[src/rtl/qq_op_ctrl_if.sv]
// Client request/response bus and queue-engine strobe bus used by the
// QuickQ request sequencer.
interface qq_req_if #(parameter int DW = 32);
  logic          req_valid;
  logic          req_op;
  logic [DW-1:0] req_data;
  logic          req_ready;
  logic          rsp_valid;
  logic [DW-1:0] rsp_data;
  logic          rsp_err;
  logic          rsp_ready;

  modport master (
    output req_valid, req_op, req_data, rsp_ready,
    input  req_ready, rsp_valid, rsp_data, rsp_err
  );
  modport slave (
    input  req_valid, req_op, req_data, rsp_ready,
    output req_ready, rsp_valid, rsp_data, rsp_err
  );
endinterface

interface qq_eng_if #(parameter int DW = 32);
  logic          enq;
  logic          deq;
  logic [DW-1:0] eng_data;
  logic          eng_done;
  logic [DW-1:0] eng_rdata;
  logic [31:0]   last_addr;
  logic [31:0]   new_last;

  modport master (
    output enq, deq, eng_data, last_addr,
    input  eng_done, eng_rdata, new_last
  );
  modport slave (
    input  enq, deq, eng_data, last_addr,
    output eng_done, eng_rdata, new_last
  );
endinterface

[src/rtl/qq_op_ctrl.sv]
// QuickQ request sequencer: screens client enq/deq requests, holds the engine
// strobe until done, adopts the counter's new last pointer and responds.
//
// state | meaning
// IDLE  | ready for a client request
// ISSUE | enq/deq strobe held, waiting for eng_done or timeout
// UPD   | new_last valid; adopt it and check against expected pointer
// RESP  | response presented until rsp_ready
module qq_op_ctrl #(
  parameter int DEPTH   = 16,
  parameter int DW      = 32,
  parameter int TIMEOUT = 64
) (
  input  logic       clk,
  input  logic       rst,
  qq_req_if.slave    req,
  qq_eng_if.master   eng,
  output logic       full,
  output logic       empty,
  output logic       sync_err
);

  localparam int TW = $clog2(TIMEOUT + 1);
  localparam logic [TW-1:0] TMR_LOAD = TW'(TIMEOUT - 1);

  typedef enum logic [1:0] {IDLE, ISSUE, UPD, RESP} state_t;

  state_t        state_q, state_d;
  logic          op_q, op_d;
  logic [DW-1:0] data_q, data_d;
  logic [DW-1:0] rdata_q, rdata_d;
  logic [TW-1:0] tmr_q, tmr_d;
  logic          enq_q, enq_d;
  logic          deq_q, deq_d;
  logic [31:0]   last_q, last_d;
  logic          rsp_valid_q, rsp_valid_d;
  logic [DW-1:0] rsp_data_q, rsp_data_d;
  logic          rsp_err_q, rsp_err_d;
  logic          sync_q, sync_d;
  logic [31:0]   exp_last;
  logic          mismatch;

  assign full          = (last_q == 32'(DEPTH));
  assign empty         = (last_q == 32'd0);
  assign req.req_ready = (state_q == IDLE) && rst;
  assign req.rsp_valid = rsp_valid_q;
  assign req.rsp_data  = rsp_data_q;
  assign req.rsp_err   = rsp_err_q;
  assign eng.enq       = enq_q;
  assign eng.deq       = deq_q;
  assign eng.eng_data  = data_q;
  assign eng.last_addr = last_q;
  assign sync_err      = sync_q;

  always_ff @(posedge clk or negedge rst) begin
    if (!rst) begin
      state_q     <= IDLE;
      op_q        <= 1'b0;
      data_q      <= '0;
      rdata_q     <= '0;
      tmr_q       <= '0;
      enq_q       <= 1'b0;
      deq_q       <= 1'b0;
      last_q      <= '0;
      rsp_valid_q <= 1'b0;
      rsp_data_q  <= '0;
      rsp_err_q   <= 1'b0;
      sync_q      <= 1'b0;
    end else begin
      state_q     <= state_d;
      op_q        <= op_d;
      data_q      <= data_d;
      rdata_q     <= rdata_d;
      tmr_q       <= tmr_d;
      enq_q       <= enq_d;
      deq_q       <= deq_d;
      last_q      <= last_d;
      rsp_valid_q <= rsp_valid_d;
      rsp_data_q  <= rsp_data_d;
      rsp_err_q   <= rsp_err_d;
      sync_q      <= sync_d;
    end
  end

  always_comb begin
    state_d     = state_q;
    op_d        = op_q;
    data_d      = data_q;
    rdata_d     = rdata_q;
    tmr_d       = tmr_q;
    enq_d       = enq_q;
    deq_d       = deq_q;
    last_d      = last_q;
    rsp_valid_d = rsp_valid_q;
    rsp_data_d  = rsp_data_q;
    rsp_err_d   = rsp_err_q;
    sync_d      = sync_q;
    exp_last    = op_q ? (last_q + 32'd1) : (last_q - 32'd1);
    mismatch    = (eng.new_last != exp_last);

    unique case (state_q)
      IDLE: begin
        if (req.req_valid) begin
          op_d    = req.req_op;
          data_d  = req.req_data;
          rdata_d = '0;
          if ((req.req_op && full) || (!req.req_op && empty)) begin
            state_d     = RESP;
            rsp_valid_d = 1'b1;
            rsp_err_d   = 1'b1;
            rsp_data_d  = '0;
          end else begin
            state_d = ISSUE;
            enq_d   = req.req_op;
            deq_d   = !req.req_op;
            tmr_d   = TMR_LOAD;
          end
        end
      end
      ISSUE: begin
        if (eng.eng_done) begin
          enq_d   = 1'b0;
          deq_d   = 1'b0;
          if (!op_q) rdata_d = eng.eng_rdata;
          state_d = UPD;
        end else if (tmr_q == '0) begin
          // Engine never answered: abort without touching the pointer.
          enq_d       = 1'b0;
          deq_d       = 1'b0;
          state_d     = RESP;
          rsp_valid_d = 1'b1;
          rsp_err_d   = 1'b1;
          rsp_data_d  = '0;
        end else begin
          tmr_d = tmr_q - TW'(1);
        end
      end
      UPD: begin
        last_d      = eng.new_last;
        if (mismatch) sync_d = 1'b1;
        rsp_valid_d = 1'b1;
        rsp_err_d   = mismatch;
        rsp_data_d  = (op_q || mismatch) ? '0 : rdata_q;
        state_d     = RESP;
      end
      RESP: begin
        if (req.rsp_ready) begin
          rsp_valid_d = 1'b0;
          rsp_err_d   = 1'b0;
          rsp_data_d  = '0;
          state_d     = IDLE;
        end
      end
      default: state_d = IDLE;
    endcase
  end

endmodule

[src/flat_wrapper.sv]
// flat-port wrapper written by rule: the top's interface ports become plain ports
module qq_op_ctrl_flat 
#(
  parameter int DEPTH   = 16,
  parameter int DW      = 32,
  parameter int TIMEOUT = 64
)
  (clk, rst, full, empty, sync_err, req_req_valid, req_req_op, req_req_data, req_rsp_ready, req_req_ready, req_rsp_valid, req_rsp_data, req_rsp_err, eng_enq, eng_deq, eng_eng_data, eng_last_addr, eng_eng_done, eng_eng_rdata, eng_new_last);
  qq_req_if #(.DW(DW)) req_i ();
  qq_eng_if #(.DW(DW)) eng_i ();
  input  logic clk;
  input  logic rst;
  output logic full;
  output logic empty;
  output logic sync_err;
  input wire logic [$bits(req_i.req_valid)-1:0] req_req_valid;
  input wire logic [$bits(req_i.req_op)-1:0] req_req_op;
  input wire logic [$bits(req_i.req_data)-1:0] req_req_data;
  input wire logic [$bits(req_i.rsp_ready)-1:0] req_rsp_ready;
  output wire logic [$bits(req_i.req_ready)-1:0] req_req_ready;
  output wire logic [$bits(req_i.rsp_valid)-1:0] req_rsp_valid;
  output wire logic [$bits(req_i.rsp_data)-1:0] req_rsp_data;
  output wire logic [$bits(req_i.rsp_err)-1:0] req_rsp_err;
  output wire logic [$bits(eng_i.enq)-1:0] eng_enq;
  output wire logic [$bits(eng_i.deq)-1:0] eng_deq;
  output wire logic [$bits(eng_i.eng_data)-1:0] eng_eng_data;
  output wire logic [$bits(eng_i.last_addr)-1:0] eng_last_addr;
  input wire logic [$bits(eng_i.eng_done)-1:0] eng_eng_done;
  input wire logic [$bits(eng_i.eng_rdata)-1:0] eng_eng_rdata;
  input wire logic [$bits(eng_i.new_last)-1:0] eng_new_last;
  assign req_i.req_valid = req_req_valid;
  assign req_i.req_op = req_req_op;
  assign req_i.req_data = req_req_data;
  assign req_i.rsp_ready = req_rsp_ready;
  assign req_req_ready = req_i.req_ready;
  assign req_rsp_valid = req_i.rsp_valid;
  assign req_rsp_data = req_i.rsp_data;
  assign req_rsp_err = req_i.rsp_err;
  assign eng_enq = eng_i.enq;
  assign eng_deq = eng_i.deq;
  assign eng_eng_data = eng_i.eng_data;
  assign eng_last_addr = eng_i.last_addr;
  assign eng_i.eng_done = eng_eng_done;
  assign eng_i.eng_rdata = eng_eng_rdata;
  assign eng_i.new_last = eng_new_last;
  qq_op_ctrl #(.DEPTH(DEPTH), .DW(DW), .TIMEOUT(TIMEOUT)) u_core (.clk(clk), .rst(rst), .req(req_i), .eng(eng_i), .full(full), .empty(empty), .sync_err(sync_err));
endmodule
[config.mk]
export PLATFORM = ihp-sg13g2
export DESIGN_NAME = qq_op_ctrl_flat
export DESIGN_NICKNAME = d
export VERILOG_FILES = /design/src/rtl/qq_op_ctrl_if.sv /design/src/rtl/qq_op_ctrl.sv /design/src/flat_wrapper.sv
export SDC_FILE = /design/constraint.sdc
export NUM_CORES = 1
export LEC_CHECK = 0
export ABC_AREA = 1
export BUFFER_PORTS_ARGS = -buffer_cell sg13g2_buf_2
export CORE_AREA = 35 35 190 254
export DETAILED_ROUTE_END_ITERATION = 16
export DIE_AREA = 0 0 225 289
export PLACE_DENSITY = 0.67
export SKIP_LAST_GASP = 1
export SLEW_MARGIN = 30
export SYNTH_ARGS = -nofsm -noshare
export SYNTH_HDL_FRONTEND = slang
export SYNTH_SLANG_ARGS = --single-unit
[constraint.sdc]
create_clock -name clk -period 2.85 [get_ports clk]
set_clock_uncertainty 0.15 [all_clocks]
set_input_delay 0.4275 -clock clk [delete_from_list [all_inputs] [get_ports clk]]
set_output_delay 0.4275 -clock clk [all_outputs]
set_load 0.05 [all_outputs]
==> results of run 1 <==
cells in the mapped netlist (all sizes together) (6+ instances only):
library cell | number | area (sq um)
a21oi | 18 | 163
a22oi | 6 | 65.1
buf | 35 | 470
dfrbpq | 143 | 7010
inv | 94 | 517
mux2 | 34 | 617
nand2 | 270 | 2370
nand2b | 6 | 54.4
nand3 | 45 | 408
nor2 | 95 | 729
nor2b | 7 | 70.8
nor3 | 12 | 116
o21ai | 84 | 762
xnor2 | 70 | 1020
xor2 | 12 | 174
metrics by stage:
stage | hold slack, ns | std cells | power, mW | area (sq um) | setup WS [ns]
finish | 0.0763 | 1259 | 11.1 | 18300 | 0.258
floorplan | 0.111 | 952 | 7.60 | 14800 | 0.298
global route | 0.0234 | 1259 | 11.7 | 18300 | 0.0335
detailed placement | 0.124 | 1195 | 8.73 | 16700 | 0.202
CTS | 0.0365 | 1259 | 11.2 | 18300 | 0.188
global placement | 0.120 | 1195 | 8.68 | 16700 | 0.236
state kept, by name, indices dropped and copies added, names as in the netlist:
signal / flops
u_core.eng.deq: 1
u_core.eng.eng_data: 32
u_core.eng.enq: 1
u_core.eng.last_addr: 32
u_core.op_q: 1
u_core.rdata_q: 32
u_core.req.rsp_data: 32
u_core.req.rsp_err: 1
u_core.req.rsp_valid: 1
u_core.state_q: 2
u_core.sync_err: 1
u_core.tmr_q: 7
power by group:
part	switching, mW	total [mW]	internal (mW)
Combinational	3.04	4.68	1.64
Sequential	0.285	4.03	3.74
Clock	0.740	2.42	1.68
layout make-up:
type / instances / area share [%]
clock buffer: 49 / 8.21
clock inverter: 15 / 0.446
inverter: 94 / 2.82
multi-input combinational: 676 / 36.8
sequential: 143 / 38.3
timing repair buffer: 282 / 13.5
kinds of logic (layout without fill, tap and decap cells):
logic type             Yosys count  in the layout  synth area share [%]
multiplexers                    34             34                  4.17
XOR/XNOR                        82             82                  8.05
flip-flops                     143            143                  47.4
AND/OR/NAND/NOR                452            452                  26.6
AO/OA/AOI/OAI                  108            108                  6.70
buffers and inverters          133            440                  7.07
critical path, stage by stage, from the launching register on:
cell and delay (ns):
dfrbpq_2 0.25, buf_8 0.12, xnor2_1 0.21, xnor2_1 0.13, nand2b_1 0.05, nand3_1 0.11
nor2_1 0.08, nand2_1 0.05, nor2_1 0.10, nand2_1 0.08, nor2_2 0.06, nand2_2 0.05
nor2_2 0.05, nand2_2 0.05, nor2_2 0.05, nand2_1 0.06, nor2_2 0.06, nand2_2 0.06
nor2_2 0.06, nand2_2 0.05, nor2b_2 0.05, nand2_2 0.06, nor2_2 0.08, buf_4 0.14
buf_2 0.17, nand2_2 0.08, nand2_2 0.03
per-layer routing:
metal   wire length (um)  up-vias  part of all wire [%]  global-route usage, %
Metal5                 0        -                     0                      0
Metal3             13600      121                    38                   9.88
Metal1                 -     3731                     -                      -
Metal2             21100     3059                    59                   19.3
Metal4               756        0                   2.1                 0.0915
worst min-delay path by stage:
stage / end / from
global placement: u_core.tmr_q[6] / u_core.tmr_q[6]
detailed placement: u_core.tmr_q[6] / u_core.tmr_q[6]
finish: u_core.rdata_q[24] / eng_eng_rdata[24]
global route: u_core.eng.last_addr[6] / eng_new_last[6]
CTS: u_core.rdata_q[16] / eng_eng_rdata[16]
floorplan: u_core.tmr_q[6] / u_core.tmr_q[6]
==> insert_results.sql, run 1 <==
INSERT INTO impl_metrics (metric_group, metric, value, unit) VALUES
('finish', 'design.final.nets', '1348', ''),
('worst_setup_path', 'critical_path.endpoint', 'u_core.req.rsp_data[7]', ''),
('synth', 'netlist_instances', '952', ''),
('worst_setup_path', 'critical_path.reg2reg.startpoint', 'u_core.op_q', ''),
('finish', 'drive_above_1_share', '31.1', '%'),
('finish', 'synthToLayoutAreaGrowth', '23.9', '%'),
('timing', 'worst_slew_pin_slew', '0.421', 'ns'),
('die', 'initial_utilization', '44.4', '%'),
('power_and_ir_drop', 'ir_worst_vdd', '0.0210', 'V'),
('clocking', 'cts_root_buffer', 'buf_8', ''),
('die', 'rows', '57', ''),
('timing', 'max_clock_freq', '0.386', 'GHz'),
('worst_setup_path', 'end_kind', 'flop', ''),
('hold_path', 'hold_path_depth', '3', ''),
('routing', 'route.detailed.drc', '0', ''),
('power_and_ir_drop', 'power_per_cell_area', '607', 'mW/mm^2'),
('global_routing', 'grt_pass1_wl', '51800', 'um'),
('clocking', 'cts_setup_buffers', '0', ''),
('die', 'ioPinCount', '206', ''),
('timing', 'report.final.setup_viol', '0', ''),
('timing', 'finalMaxSlewViolations', '0', ''),
('worst_setup_path', 'startpoint', 'u_core.op_q', ''),
('timing', 'final.period_utilization', '91.0', '%'),
('clocking', 'cts_made_buffers', '49', ''),
('global_routing', 'first_global_vias', '6922', ''),
('place', 'portBuffers', '205', ''),
('routing', 'drt-wirelength-per-cell', '28.1', 'um'),
('worst_setup_path', 'crit_arrival', '2.69', 'ns'),
('timing', 'rsz0062_at_grt', 'no', ''),
('global_routing', 'tot_gr_track_use', '7.08', '%'),
('worst_setup_path', 'timing.setup.critical_path_class', 'flop to flop', ''),
('power_and_ir_drop', 'static-leakage-power', '1050', 'nW'),
('routing', 'routed_wirelength', '35400', 'um'),
('synth', 'synth-seq-cells', '143', ''),
('die', 'die_w', '225', 'um'),
('timing', 'number_of_max_fanout_violations_in_the_final_report', '1', ''),
('place', 'dpl.hpwl', '29400', 'um'),
('timing', 'setup_tns_after_final_layout', '0', 'ns'),
('synth', 'synthesis.area_per_instance', '15.5', 'sq um'),
('routing', 'drt_iter0_markers', '339', ''),
('global_routing', 'antenna_found_initial', '0', ''),
('routing', 'vias_post_dr', '6911', ''),
('finish', 'sequential_cell_area', '0.00701', 'sq mm'),
('clocking', 'cts-hold-fix-buffers', '0', ''),
('clocking', 'ctsHtreeMaxLevel', '5', ''),
('clocking', 'clk_path_buf_depth', '3', ''),
('clocking', 'path_clk_slew', '0.03', 'ns'),
('outcome', 'violations_in_the_final_reports', 'max-fanout violations', ''),
('finish', 'n_antenna_cell', '0', ''),
('timing', 'worst_slew_margin_rel', '83.2', '%'),
('finish', 'fillCellCount', '1892', ''),
('clocking', 'postCtsResizedCells', '0', ''),
('finish', 'multiInputGateArea', '0.00673', 'sq mm'),
('place', 'place.gp.congestion', '0.534', ''),
('worst_setup_path', 'setup.reg_to_reg.worst_slack', '0.26', 'ns'),
('clocking', 'clock_sink_count', '143', ''),
('die', 'well_taps', '0', ''),
('outcome', 'status', 'finished with violations', ''),
('die', 'dieHeight', '289', 'um'),
('routing', 'detail_route.vias_per_cell', '5.49', ''),
('synth', 'synth_flop_cell', 'dfrbpq_1', ''),
('clocking', 'tritoncts_clock_tree', 'done', ''),
('worst_setup_path', 'r2r.worst_path.cells', '26', ''),
('clocking', 'clock_latency', '0.37', 'ns'),
('finish', 'layout_commonest_cell', 'buf_2', ''),
('worst_setup_path', 'worst_r2r_end', 'u_core.req.rsp_data[7]', ''),
('timing', 'final_period_minus_worst_setup_slack', '2.59', 'ns'),
('global_routing', 'grt_max_degree', '17', ''),
('run', 'maxCapViolCount', '0', ''),
('worst_setup_path', 'critPathMaxFanout', '8', ''),
('synth', 'synth_cell_types', '29', ''),
('finish', 'mostFrequentLayoutCells', 'buf_2, nand2_1, dfrbpq_1', ''),
('synth', 'sequential_share_of_the_synthesized_area', '47.4', '%'),
('global_routing', 'global_route.overflow_total', '0', ''),
('synth', 'synth.cell_area', '0.0148', 'sq mm'),
('synth', 'syn-num-nets', '1054', ''),
('routing', 'drtPass1Iterations', '4', ''),
('timing', 'finalHoldViolations', '0', ''),
('worst_setup_path', 'crit_path_start_kind', 'flop', ''),
('die', 'die-area', '0.0650', 'sq mm'),
('die', 'core_area', '0.0333', 'sq mm'),
('synth', 'ys.warnings.count', '1', ''),
('hold_path', 'min-delay-path-class', 'primary input to flop', ''),
('finish', 'postLayoutCoreUtil', '55.0', '%'),
('routing', 'drtAntennaViolNets', '0', ''),
('worst_setup_path', 'required', '2.95', 'ns');
(Power assumes the default switching activity.)
==> inputs of run 2 (changes only) <==
--- a/config.mk
+++ b/config.mk
@@ -7,10 +7,11 @@
 export LEC_CHECK = 0
 export ABC_AREA = 1
 export BUFFER_PORTS_ARGS = -buffer_cell sg13g2_buf_2
-export CORE_AREA = 35 35 190 254
+export CORE_AREA = 20 20 175 239
 export DETAILED_ROUTE_END_ITERATION = 16
-export DIE_AREA = 0 0 225 289
+export DIE_AREA = 0 0 195 259
 export PLACE_DENSITY = 0.67
+export REMOVE_ABC_BUFFERS = 1
 export SKIP_LAST_GASP = 1
 export SLEW_MARGIN = 30
 export SYNTH_ARGS = -nofsm -noshare
==> constraint.sdc (replaced) <==
create_clock -name clk -period 2.6 [get_ports clk]
set_clock_uncertainty 0.15 [all_clocks]
set_input_delay 0.39 -clock clk [delete_from_list [all_inputs] [get_ports clk]]
set_output_delay 0.39 -clock clk [all_outputs]
set_load 0.05 [all_outputs]
==> insert_results.sql, run 2 (synthesis gave the netlist of run 1 again) <==
INSERT INTO impl_metrics (metric_group, metric, value, unit) VALUES
('timing', 'final_period_minus_worst_setup_slack', '2.44', 'ns'),
('die', 'initial_utilization', '44.4', '%'),
('finish', 'sequential_cell_area', '0.00701', 'sq mm'),
('die', 'dieHeight', '259', 'um'),
('worst_setup_path', 'worst_path_most_repeated_cell', 'nor3_1', ''),
('place', 'portBuffers', '205', ''),
('clocking', 'tritoncts_clock_tree', 'done', ''),
('timing', 'worst_slew_pin_slew', '0.420', 'ns'),
('power_and_ir_drop', 'ir_worst_vdd', '0.00854', 'V'),
('global_routing', 'global_route.overflow_total', '0', ''),
('clocking', 'cts_made_buffers', '49', ''),
('routing', 'detailroute.wirelength.metal4', '1040', 'um'),
('timing', 'setup_tns_after_final_layout', '0', 'ns'),
('routing', 'drtPass1Iterations', '4', ''),
('die', 'well_taps', '0', ''),
('global_routing', 'antenna_found_initial', '0', ''),
('clocking', 'clock_sink_count', '143', ''),
('finish', 'design.final.nets', '1365', ''),
('worst_setup_path', 'crit_path_start_kind', 'flop', ''),
('routing', 'detail_route.vias_per_cell', '5.52', ''),
('worst_setup_path', 'required', '2.06', 'ns'),
('outcome', 'status', 'finished with violations', ''),
('worst_setup_path', 'critical-path-max-stage-delay', '0.31', 'ns'),
('routing', 'route.detailed.drc', '0', ''),
('die', 'die_w', '195', 'um'),
('worst_setup_path', 'critical_path.top_delay_family', 'simple AND/OR/NAND/NOR gates', ''),
('place', 'placedInstanceArea', '0.0169', 'sq mm'),
('timing', 'rsz0062_at_grt', 'yes', ''),
('place', 'dpl.hpwl', '26600', 'um'),
('worst_setup_path', 'cp.buffers_inverters', '2', ''),
('routing', 'topRoutingLayerUsed', 'Metal4', ''),
('die', 'core_area', '0.0333', 'sq mm'),
('timing', 'finalHoldViolations', '0', ''),
('finish', 'mostFrequentLayoutCells', 'buf_2, nand2_1, dfrbpq_1', ''),
('timing', 'report.final.setup_viol', '0', ''),
('worst_setup_path', 'cells_traversed_along_the_worst_timing_path', 'inv_1, nand4_1, nor3_1, nand3_1, nor3_1, buf_2', ''),
('timing', 'max_clock_freq', '0.410', 'GHz'),
('die', 'rows', '57', ''),
('timing', 'worst_slew_margin_rel', '83.3', '%'),
('place', 'inst_count_dp', '1206', ''),
('worst_setup_path', 'critPathMaxFanout', '4', ''),
('worst_setup_path', 'timing.setup.critical_path_class', 'flop to output pin', ''),
('timing', 'finalMaxSlewViolations', '0', ''),
('finish', 'finalInstanceArea', '0.0185', 'sq mm'),
('power_and_ir_drop', 'design_power_total', '12.3', 'mW'),
('timing', 'number_of_max_fanout_violations_in_the_final_report', '1', ''),
('routing', 'vias_post_dr', '7049', ''),
('routing', 'detail_route.wirelength.metal2', '18900', 'um'),
('place', 'place.gp.congestion', '0.559', ''),
('global_routing', 'tot_gr_track_use', '8.63', '%'),
('finish', 'drive_above_1_share', '31.7', '%'),
('routing', 'drt-wirelength-per-cell', '25.8', 'um'),
('finish', 'n_antenna_cell', '0', ''),
('clocking', 'cts_root_buffer', 'buf_8', ''),
('global_routing', 'grt_pass1_wl', '49400', 'um'),
('die', 'die-area', '0.0505', 'sq mm'),
('routing', 'detailroute.wirelength.metal3', '12900', 'um'),
('finish', 'layout_commonest_cell', 'buf_2', ''),
('worst_setup_path', 'end_kind', 'output pin', ''),
('finish', 'fin_cells', '1276', ''),
('power_and_ir_drop', 'power_per_cell_area', '663', 'mW/mm^2'),
('routing', 'drt_iter0_markers', '347', ''),
('global_routing', 'grt_max_degree', '17', ''),
('die', 'ioPinCount', '206', ''),
('clocking', 'clk_path_buf_depth', '3', ''),
('finish', 'synthToLayoutAreaGrowth', '25.4', '%'),
('routing', 'routed_wirelength', '32900', 'um'),
('power_and_ir_drop', 'static-leakage-power', '1050', 'nW'),
('timing', 'hold_slack', '0.0358', 'ns'),
('finish', 'multiInputGateArea', '0.00675', 'sq mm'),
('routing', 'drtAntennaViolNets', '0', ''),
('outcome', 'violations_in_the_final_reports', 'max-fanout violations', ''),
('global_routing', 'first_global_vias', '7165', ''),
('clocking', 'ctsHtreeMaxLevel', '5', ''),
('clocking', 'clock_latency', '0.37', 'ns'),
('clocking', 'path_clk_slew', '0.03', 'ns'),
('worst_setup_path', 'crit_arrival', '1.90', 'ns'),
('timing', 'final.period_utilization', '93.8', '%'),
('finish', 'fillCellCount', '1851', ''),
('run', 'maxCapViolCount', '0', ''),
('hold_path', 'min-delay-path-class', 'primary input to flop', ''),
('worst_setup_path', 'crit_slowest_cell', 'nor3_1', '');
run 2: layout make-up:
cell class                 count  area share (%)
inverter                      94            2.79
clock inverter                15           0.441
timing repair buffer         299            14.4
multi-input combinational    676            36.4
sequential                   143            37.8
clock buffer                  49            8.12
run 2: worst paths after layout:
check                                          from                  endpoint  slack (ns)  cells after the start
min in group asynchronous                       rst  u_core.eng.last_addr[26]        0.14                      1
min reg2reg                         u_core.tmr_q[6]           u_core.tmr_q[6]        0.13                      1
max                        u_core.eng.last_addr[22]                     empty        0.16                      6
max reg2reg                             u_core.op_q   u_core.req.rsp_data[25]        0.17                     26
max in group asynchronous                       rst        u_core.rdata_q[10]        1.44                      4
min                                      req_req_op            u_core.eng.deq        0.04                      2
run 2: worst register-to-register path: stages, from the launching register on:
cell      delay (ns)
dfrbpq_2        0.21
buf_8           0.11
xnor2_1         0.18
and2_1          0.15
nor2b_2         0.11
nand2_2         0.07
nand2_2         0.04
nor2_1          0.04
nor3_2          0.10
nand2_1         0.07
nor2_2          0.06
nand2_2         0.05
nor2_2          0.07
nand2_2         0.05
nor2_2          0.05
nand2_1         0.07
nor2_2          0.06
nand2_2         0.06
nor2_2          0.05
nand2_2         0.05
nor2b_2         0.05
nand2_2         0.06
nor2_2          0.07
buf_8           0.09
buf_4           0.13
nand2_2         0.07
nand2_2         0.04
run 2: stage by stage:
stage	utilization, %	setup slack [ns]
global placement	50.6	0.141
global route	55.6	-0.0349
detailed placement	50.6	0.112
floorplan	-	-0.819
finish	55.6	0.160
CTS	55.4	0.0760
run 2: where the power goes:
group | switching, mW | internal (mW) | total [mW]
logic | 3.36 | 1.89 | 5.24
clock network | 0.801 | 1.84 | 2.64
registers | 0.302 | 4.10 | 4.40
total | 4.46 | 7.83 | 12.3
run 2: routing by layer:
layer	up-vias	track usage, %
Metal1	3769	-
Metal2	3141	24.0
Metal3	139	12.1
Metal4	0	0
Metal5	-	0
run 2: what timing repair did:
action | in CTS | in global routing
setup endpoints to repair | 0 | 31
setup buffers | 0 | 6
hold buffers | 0 | 0
gates resized for setup | 0 | 9
==> inputs of run 3 (changes only) <==
--- a/config.mk
+++ b/config.mk
@@ -5,12 +5,11 @@
 export SDC_FILE = /design/constraint.sdc
 export NUM_CORES = 1
 export LEC_CHECK = 0
-export ABC_AREA = 1
 export BUFFER_PORTS_ARGS = -buffer_cell sg13g2_buf_2
-export CORE_AREA = 20 20 175 239
+export CORE_AREA = 20 20 181 248
 export DETAILED_ROUTE_END_ITERATION = 16
-export DIE_AREA = 0 0 195 259
-export PLACE_DENSITY = 0.67
+export DIE_AREA = 0 0 201 268
+export PLACE_DENSITY = 0.66
 export REMOVE_ABC_BUFFERS = 1
 export SKIP_LAST_GASP = 1
 export SLEW_MARGIN = 30
==> insert_results.sql, run 3 <==
INSERT INTO impl_metrics (metric_group, metric, value, unit) VALUES
('outcome', 'status', 'finished with violations', ''),
('outcome', 'violations_in_the_final_reports', 'max-fanout violations', ''),
('worst_setup_path', 'required', '2.68', 'ns'),
('synth', 'synth.top_cells.by_area', 'dfrbpq_1, mux2_1, o21ai_1, xnor2_1, nand4_1', ''),
('clocking', 'clock_latency', '0.37', 'ns'),
('place', 'place.gp.congestion', '0.589', ''),
('finish', 'finalInstanceArea', '0.0197', 'sq mm'),
('worst_setup_path', 'crit_path_start_kind', 'flop', ''),
('synth', 'synth_flop_cell', 'dfrbpq_1', ''),
('run', 'maxCapViolCount', '0', ''),
('die', 'core_area', '0.0359', 'sq mm'),
('routing', 'detail_route.vias_per_cell', '6.34', ''),
('hold_path', 'hold_path_depth', '3', ''),
('routing', 'route.detailed.drc', '0', ''),
('power_and_ir_drop', 'combinationalPowerShare', '40.2', '%'),
('clocking', 'clk_path_buf_depth', '3', ''),
('synth', 'synth_most_common_cell', 'dfrbpq_1', ''),
('die', 'well_taps', '0', ''),
('power_and_ir_drop', 'total_switching_power', '4.22', 'mW'),
('die', 'dieHeight', '268', 'um'),
('worst_setup_path', 'end_kind', 'flop', ''),
('global_routing', 'grt.metal4_usage', '0.280', '%'),
('synth', 'synthesis.area_per_instance', '16.4', 'sq um'),
('global_routing', 'grt_pass1_wl', '57600', 'um'),
('finish', 'layout_commonest_cell', 'buf_2', ''),
('power_and_ir_drop', 'sw_frac_of_total', '36.1', '%'),
('timing', 'final.period_utilization', '94.8', '%'),
('die', 'die-area', '0.0539', 'sq mm'),
('power_and_ir_drop', 'clk_network_pwr_share', '22.7', '%'),
('place', 'placedInstanceArea', '0.0179', 'sq mm'),
('synth', 'synth.cell_area', '0.0160', 'sq mm'),
('routing', 'drtAntennaViolNets', '0', ''),
('global_routing', 'global_route.overflow_total', '0', ''),
('power_and_ir_drop', 'p_int', '7.47', 'mW'),
('worst_setup_path', 'critPathMaxFanout', '8', ''),
('timing', 'worst_slew_margin_rel', '80.7', '%'),
('power_and_ir_drop', 'static-leakage-power', '1130', 'nW'),
('timing', 'worst_slew_pin_slew', '0.484', 'ns'),
('global_routing', 'first_global_vias', '8186', ''),
('routing', 'routed_wirelength', '39200', 'um'),
('timing', 'setup_tns_after_final_layout', '0', 'ns'),
('synth', 'sequential_share_of_the_synthesized_area', '43.8', '%'),
('worst_setup_path', 'timing.setup.critical_path_class', 'flop to flop', ''),
('clocking', 'ctsHtreeMaxLevel', '5', ''),
('die', 'ioPinCount', '206', ''),
('clocking', 'cts_made_buffers', '49', ''),
('finish', 'fillCellCount', '2030', ''),
('routing', 'drtPass1Iterations', '4', ''),
('die', 'die_w', '201', 'um'),
('finish', 'synthToLayoutAreaGrowth', '23.0', '%'),
('hold_path', 'min-delay-path-class', 'primary input to flop', ''),
('global_routing', 'grt_max_degree', '17', ''),
('clocking', 'path_clk_slew', '0.03', 'ns'),
('global_routing', 'grt_most_used_layer', 'Metal2', ''),
('global_routing', 'global_route.usage.metal3', '14.5', '%'),
('power_and_ir_drop', 'power_per_cell_area', '594', 'mW/mm^2'),
('die', 'initial_utilization', '44.6', '%'),
('finish', 'multiInputGateArea', '0.00767', 'sq mm'),
('timing', 'finalHoldViolations', '0', ''),
('power_and_ir_drop', 'sequentialPowerShare', '37.1', '%'),
('worst_setup_path', 'setup.reg_to_reg.worst_slack', '0.13', 'ns'),
('clocking', 'tritoncts_clock_tree', 'done', ''),
('finish', 'n_antenna_cell', '0', ''),
('place', 'dpl.hpwl', '31600', 'um'),
('die', 'rows', '59', ''),
('timing', 'finalMaxSlewViolations', '0', ''),
('finish', 'design.final.nets', '1405', ''),
('power_and_ir_drop', 'ir_worst_vdd', '0.00854', 'V'),
('routing', 'drt-wirelength-per-cell', '29.8', 'um'),
('clocking', 'clock_sink_count', '143', ''),
('timing', 'post-route-worst-setup-slack', '0.135', 'ns'),
('clocking', 'cts_root_buffer', 'buf_8', ''),
('global_routing', 'tot_gr_track_use', '9.38', '%'),
('synth', 'synth-seq-cells', '143', ''),
('global_routing', 'metal2_usage', '23.6', '%'),
('timing', 'number_of_max_fanout_violations_in_the_final_report', '1', ''),
('worst_setup_path', 'crit_arrival', '2.55', 'ns'),
('place', 'dpl_worst_slack', '0.123', 'ns'),
('finish', 'mostFrequentLayoutCells', 'buf_2, dfrbpq_1, buf_1', ''),
('worst_setup_path', 'r2r.worst_path.cells', '12', ''),
('synth', 'ys.warnings.count', '1', ''),
('power_and_ir_drop', 'design_power_total', '11.7', 'mW'),
('timing', 'report.final.setup_viol', '0', ''),
('routing', 'vias_post_dr', '8338', ''),
('synth', 'synth.cells.most_frequent', 'dfrbpq_1, o21ai_1, mux2_1', ''),
('timing', 'final_period_minus_worst_setup_slack', '2.47', 'ns'),
('synth', 'netlist_instances', '978', ''),
('synth', 'synth_cell_types', '34', ''),
('synth', 'netlist.area_leader.share', '43.8', '%'),
('routing', 'drt_iter0_markers', '481', ''),
('timing', 'max_clock_freq', '0.406', 'GHz'),
('finish', 'drive_above_1_share', '22.5', '%'),
('place', 'portBuffers', '205', ''),
('synth', 'synth.largest_area_cell', 'dfrbpq_1', ''),
('finish', 'sequential_cell_area', '0.00701', 'sq mm'),
('global_routing', 'antenna_found_initial', '0', '');
-- run 3: changes by cell type in the layout (fill, tap and decap cells not counted), sizes merged, moves of 18 or more --
cell / change
a22oi: +19
and2: +18
buf: +70
inv: -48
mux2: +41
nand2: -198
nand4: +44
nor2: -45
nor4: +35
xnor2: -31
-- run 3: through the flow --
step	std cells	util, %	hold WS (ns)
detailed placement	1238	50.0	0.132
global route	1316	54.9	0.00282
CTS	1302	54.4	0.00552
finish	1316	54.9	0.0341
global placement	1238	50.0	0.128
floorplan	881	-	0.117
-- run 3: worst paths after layout --
kind	start	to
worst min register to register	u_core.req.rsp_data[7]	u_core.req.rsp_data[7]
max in group asynchronous	rst	u_core.rdata_q[15]
worst min-delay path	eng_eng_rdata[8]	u_core.rdata_q[8]
worst max-delay path	u_core.eng.last_addr[5]	u_core.req.rsp_data[4]
min in group asynchronous	rst	u_core.req.rsp_data[27]
worst max register to register	u_core.eng.last_addr[5]	u_core.req.rsp_data[4]
-- run 3: layer usage --
| layer | share of wire [%] | up-vias | routed length (um) |
|---|---|---|---|
| Metal5 | 0.046 | - | 18 |
| Metal4 | 4.3 | 2 | 1680 |
| Metal3 | 43 | 276 | 16900 |
| Metal2 | 53 | 3804 | 20600 |
| Metal1 | - | 4256 | - |
-- run 3: repair_timing --
action                                  in CTS  in global routing
gates resized for setup                      0                 10
endpoints found under the setup margin       0                 32
setup buffers                                0                 12
hold buffers                                 0                  2
endpoints found under the hold margin        0                  2
-- run 3: cell families (layout without fill, tap and decap cells) --
kind of cell	count (synthesis)	after routing	synth area share, %
buf+inv	143	481	8.39
flops	143	143	43.8
compound gates	177	177	11.0
mux	75	75	8.50
xor+xnor	50	50	4.53
simple gates	390	390	23.8
-- run 3: cell type report --
type | count | area share, %
multi-input combinational | 692 | 39.0
clock buffer | 49 | 7.64
clock inverter | 15 | 0.415
timing repair buffer | 371 | 16.1
inverter | 46 | 1.27
sequential | 143 | 35.6
-- run 3: worst max-delay path, stage by stage, from the launching register on --
cell and delay, ns:
dfrbpq_1 0.20, buf_1 0.16, nor3_1 0.20, a22oi_1 0.25, nor2_1 0.12, mux2_1 0.18
nor4_1 0.18, and4_1 0.22, and4_1 0.19, nand2_2 0.12, buf_8 0.12, buf_1 0.12
o21ai_1 0.11
-- run 3: power by group through the flow --
| stage | combinational [mW] | sequential, mW | clock, mW |
|---|---|---|---|
| 2_1_floorplan | 2.08 | 5.30 | 0 |
| 3_3_place_gp | 4.57 | 4.34 | 0 |
| 3_5_place_dp | 4.60 | 4.36 | 0 |
| 4_1_cts | 4.63 | 4.34 | 2.68 |
| 5_1_grt | 5.05 | 4.41 | 2.78 |
| 6_report | 4.70 | 4.34 | 2.66 |
